[src/rtl/control_unit.sv]
// control_unit: main opcode decoder for the single-cycle MIPS datapath.
// Decodes instruction bits [31:26] into registered datapath steering signals.
// Unsupported opcodes decode to an all-zero NOP and raise illegal_op.
// Optional feature macro: CONTROL_UNIT_ADDI_EN (adds the addi opcode 001000).
module control_unit (
    input  logic       clk,
    input  logic       rst_n,
    input  logic [5:0] opcode,
    output logic       RegDst,
    output logic       Jump,
    output logic       Branch,
    output logic       MemRead,
    output logic       MemtoReg,
    output logic [1:0] ALUop,
    output logic       MemWrite,
    output logic       ALUSrc,
    output logic       RegWrite,
    output logic       illegal_op
);

    localparam logic [5:0] OP_RTYPE = 6'b000000;
    localparam logic [5:0] OP_LW    = 6'b100011;
    localparam logic [5:0] OP_SW    = 6'b101011;
    localparam logic [5:0] OP_BEQ   = 6'b000100;
    localparam logic [5:0] OP_J     = 6'b000010;
`ifdef CONTROL_UNIT_ADDI_EN
    localparam logic [5:0] OP_ADDI  = 6'b001000;
`endif

    localparam logic [1:0] ALU_ADD   = 2'b00;
    localparam logic [1:0] ALU_SUB   = 2'b01;
    localparam logic [1:0] ALU_FUNCT = 2'b10;

    logic       decRegDst;
    logic       decJump;
    logic       decBranch;
    logic       decMemRead;
    logic       decMemtoReg;
    logic [1:0] decALUop;
    logic       decMemWrite;
    logic       decALUSrc;
    logic       decRegWrite;
    logic       decIllegal;

    // Combinational opcode decode; everything defaults to the safe NOP and
    // each supported opcode raises only the controls it needs.
    always_comb begin
        decRegDst   = 1'b0;
        decJump     = 1'b0;
        decBranch   = 1'b0;
        decMemRead  = 1'b0;
        decMemtoReg = 1'b0;
        decALUop    = ALU_ADD;
        decMemWrite = 1'b0;
        decALUSrc   = 1'b0;
        decRegWrite = 1'b0;
        decIllegal  = 1'b0;
        case (opcode)
            OP_RTYPE: begin
                decRegDst   = 1'b1;
                decALUop    = ALU_FUNCT;
                decRegWrite = 1'b1;
            end
            OP_LW: begin
                decMemRead  = 1'b1;
                decMemtoReg = 1'b1;
                decALUSrc   = 1'b1;
                decRegWrite = 1'b1;
            end
            OP_SW: begin
                decMemWrite = 1'b1;
                decALUSrc   = 1'b1;
            end
            OP_BEQ: begin
                decBranch   = 1'b1;
                decALUop    = ALU_SUB;
            end
            OP_J: begin
                decJump     = 1'b1;
            end
`ifdef CONTROL_UNIT_ADDI_EN
            OP_ADDI: begin
                decALUSrc   = 1'b1;
                decRegWrite = 1'b1;
            end
`endif
            default: begin
                decIllegal  = 1'b1;
            end
        endcase
    end

    // Output register: one cycle of latency, cleared to NOP asynchronously
    // so an in-flight decode is discarded the moment reset asserts.
    always_ff @(posedge clk or negedge rst_n) begin
        if (!rst_n) begin
            RegDst     <= 1'b0;
            Jump       <= 1'b0;
            Branch     <= 1'b0;
            MemRead    <= 1'b0;
            MemtoReg   <= 1'b0;
            ALUop      <= 2'b00;
            MemWrite   <= 1'b0;
            ALUSrc     <= 1'b0;
            RegWrite   <= 1'b0;
            illegal_op <= 1'b0;
        end else begin
            RegDst     <= decRegDst;
            Jump       <= decJump;
            Branch     <= decBranch;
            MemRead    <= decMemRead;
            MemtoReg   <= decMemtoReg;
            ALUop      <= decALUop;
            MemWrite   <= decMemWrite;
            ALUSrc     <= decALUSrc;
            RegWrite   <= decRegWrite;
            illegal_op <= decIllegal;
        end
    end

endmodule

[config.mk]
export PLATFORM = asap7
export DESIGN_NAME = control_unit
export DESIGN_NICKNAME = d
export VERILOG_FILES = /design/src/rtl/control_unit.sv
export SDC_FILE = /design/constraint.sdc
export NUM_CORES = 1
export LEC_CHECK = 0
export BUFFER_PORTS_ARGS = -buffer_cell BUFx2_ASAP7_75t_R
export CAP_MARGIN = 20
export CORE_AREA = 2 2 6.1 6.3
export CORNER = WC
export CTS_BUF_LIST = BUFx4_ASAP7_75t_R BUFx8_ASAP7_75t_R
export DETAILED_ROUTE_END_ITERATION = 12
export DIE_AREA = 0 0 8.1 8.3
export GPL_ROUTABILITY_DRIVEN = 0
export PLACE_DENSITY = 0.72
export SYNTH_ARGS = -nofsm -noshare
export SYNTH_HDL_FRONTEND = slang
export SYNTH_SLANG_ARGS = --single-unit
[constraint.sdc]
# times in ps, capacitances in fF
create_clock -name clk -period 150 [get_ports clk]
set_input_delay 7.5 -clock clk [delete_from_list [all_inputs] [get_ports clk]]
set_output_delay 7.5 -clock clk [all_outputs]
set_load 10 [all_outputs]
# ---- Word level (Yosys, flattened, before mapping)
# Cells that the tools add are included.
# Widths: inputs -> output; s select.
dict set report classes {
  n_eq_ne 4
  mux 9
  reduce_logical 4
}
# cell count
set ops {}
lappend ops {{$eq 6x6->1 const B} 2}
lappend ops {{$mux 1} 8}
lappend ops {{$eq 6x2->1 const B} 1}
lappend ops {{$eq 6x3->1 const B} 1}
lappend ops {{$logic_not 6->1} 1}
lappend ops {{$reduce_or 5->1} 1}
lappend ops {{$pmux 2 s2} 1}
lappend ops {{$reduce_or 2->1} 2}
dict set report totals {
  reg_bits 10
  input_bits 8
  output_inout_bits 11
  elab_cells 26
}

# ---- Depth between registers and ports, before layout
dict set report depth {
  ltp_word 3
  mapped_depth 4
  mapped_depth_nobuf 3
}

# ---- Least setup slack after synthesis
# Ideal clock, no wire load.
dict set report synth_timing {
  kind {register to output}
  from {reg, netlist name Branch}
  to {out ALUop[0]}
  arrival_time_ps 248.7
  setup_slack_ps -106.2
  path_stages_with_launch 3
  path_cell_list {DFFASRHQNx1 -> INVx1 -> BUFx2}
}
# item line
set synth_rtl {}
lappend synth_rtl {{end: declaration} 14} ;# output logic [1:0] ALUop,

==> impl_metrics.json <==
{
  "status": "finished, violations left",
  "violations": "setup timing",
  "hp-class": "input port to flop",
  "fill_cells": 83,
  "crit_required_ps": 143,
  "cp_top_family": "flip-flops",
  "routed_wl_microns": 114,
  "path_clk_slew_ps": 18,
  "min_period_ps": 229,
  "clk_path_buf_depth": 2,
  "cap_violations": 0,
  "fin_ws_ps": -78.5,
  "final-instance-count-excl-fill": 109,
  "synth-seq-cells": 8,
  "grt_pass1_wl_microns": 194,
  "stdcell_area_sq_um": 10.2,
  "numPortBuffers": 18,
  "overflow": 0,
  "dieArea_sq_um": 67.2,
  "cts.sinks": 8,
  "setup_violations": 11,
  "ys_seq_area_share_pct": 53.1,
  "synth_commonest_cells": "12 x INVx1, 8 x DFFASRHQNx1, 4 x BUFx2, 3 x NOR2x1",
  "path_buf_inv": 2,
  "grt_max_degree": 9,
  "cp_cell_sequence": "INVx3 -> BUFx6f",
  "yosys.cell_count.top_type": "INVx1",
  "fin_crit_sh_pct": 152,
  "grt_usage_pct": 2.34,
  "report.final.hold_viol_count": 0,
  "async_reset_ff_share_pct": 100,
  "numCtsBuffers": 3,
  "slew_violations": 0,
  "endpoint_kind": "output port",
  "cp_max_fo": 2,
  "rsz0062_at_grt": "true",
  "netlist_instances": 42,
  "synth.area.top_cells": "DFFASRHQNx1 53%, INVx1 9.2%, AND5x2 5.1%",
  "synthFlopType": "DFFASRHQNx1",
  "row_count": 15,
  "placed_area_sq_um": 8.69,
  "yosys.area.top_type": "DFFASRHQNx1",
  "die_w_microns": 8.10,
  "io_pins": 19,
  "core_sq_um": 16.2,
  "max_freq_ghz": 4.38,
  "cts_tree": "done",
  "worst_slew_pin_slew_ps": 50.9,
  "power_density_nw_per_um2": 9360,
  "dp_hpwl_microns": 104,
  "drt_iter0_markers": 2,
  "die_h_microns": 8.30,
  "first_global_vias": 443,
  "cp_slowest_stage_delay_ps": 97,
  "syn_area_sq_um": 5.72,
  "htree_levels": 1,
  "critPathSlowestCell": "DFFASRHQNx1",
  "num_vias": 444,
  "drive_gt1_share_pct": 62.0,
  "p_leak_uw": 0.151,
  "vias_per_cell": 4.07,
  "crit_arrival_ps": 221,
  "ant_nets": 0,
  "peakVddDrop_mv": 2.97,
  "startpoint_type": "flop",
  "firstDrtPassIters": 2,
  "initial_utilization_pct": 35.3,
  "drc": 0,
  "yosys_warnings": 1,
  "drt-wirelength-per-cell_microns": 1.05,
  "postSynthAreaPerCell_sq_um": 0.136,
  "slew_headroom_pct": 84.1,
  "cts_root_buf": "BUFx4",
  "yosysTopAreaCellShare_pct": 53.1,
  "area_growth_syn_to_layout_pct": 79.1,
  "dp_cells": 100,
  "hold_ws_ps": 4.20,
  "worst-setup-path-type": "flop to output port",
  "synthDistinctLibCells": 16,
  "n_antenna_cell": 0,
  "fin_nets": 89
}
placed cells by master, fill, tap and decap left out:
| cell | n |
|---|---|
| AND5x2 | 1 |
| DFFASRHQNx1 | 8 |
| AND2x2 | 1 |
| OR5x1 | 2 |
| INVx3 | 3 |
| OA211x2 | 1 |
| INVx2 | 7 |
| BUFx6f | 12 |
| OR2x2 | 1 |
| AND3x1 | 1 |
| BUFx3 | 3 |
| TIEHIx1 | 8 |
| AOI21x1 | 1 |
| BUFx2 | 17 |
| AND5x1 | 2 |
| INVx1 | 4 |
| NOR2x1 | 3 |
| BUFx4 | 3 |
| OR4x1 | 1 |
per-stage QoR:
stage / total power, uW / TNS (ps) / util, % / setup slack (ps)
finish: 95.8 / -798 / 63.2 / -78.5
global placement: 50.3 / -484 / 53.7 / -42.4
detailed placement: 50.6 / -506 / 53.7 / -43.2
CTS: 96.8 / -812 / 63.2 / -79.7
floorplan: 42.5 / -137 / - / -38.0
global route: 100 / -862 / 63.2 / -84.3
report_power, final:
group | internal [uW] | switching, uW | leakage [uW]
logic | 10.2 | 12.3 | 0.131
registers | 30.5 | 0.400 | 0.0157
clock network | 27.9 | 14.4 | 0.00495
total | 68.6 | 27.1 | 0.151
tightest hold or removal path: stages:
cell	delay, ps
BUFx2	22
BUFx6f	23
OR5x1	29
INVx2	10
metal layers:
layer | vias up | global-route usage [%] | wire [microns]
M5 | 0 | 1.99 | 7
M4 | 6 | 1.38 | 16
M6 | 0 | 0 | 0
M3 | 26 | 4.64 | 51
M1 | 193 | - | -
M2 | 219 | 3.60 | 38
M7 | - | 0 | 0
final timing paths:
check	from	to	depth (start not counted)
setup / recovery	MemtoReg	MemRead	2
hold / removal	opcode[2]	RegDst	4
max in group asynchronous	rst_n	MemtoReg	4
min in group asynchronous	rst_n	RegDst	4
registers in the layout, indices dropped and copies added, names as in the netlist:
signal      flops
illegal_op      1
Jump            1
MemtoReg        1
RegDst          1
Branch          1
MemWrite        1
ALUSrc          1
RegWrite        1
cell type report:
cell class / instances / area [sq um] / share of cell area, %
flip-flops and latches: 8 / 3.03 / 29.6
clock buffers: 3 / 0.306 / 2.99
tie cells: 8 / 0.350 / 3.42
well taps: 30 / 0.875 / 8.55
repair buffers: 32 / 3.25 / 31.8
inverters: 14 / 0.802 / 7.83
multi-input cells: 14 / 1.62 / 15.8
what timing repair did:
action | in CTS | in global routing
hold buffers | 6 | 0
endpoints found under the setup margin | 11 | 11
endpoints found under the hold margin | 14 | 0
cloned | 0 | 0
setup buffers | 0 | 0
resized for setup | 33 | 0
cell families after synthesis:
kind of cell	share of synthesized area, %
flip-flops	53.1
AND/OR/NAND/NOR	24.2
AO/OA/AOI/OAI	4.08
buffers and inverters	17.9
other	0.765
No activity file was read; power rests on OpenSTA's default activity.
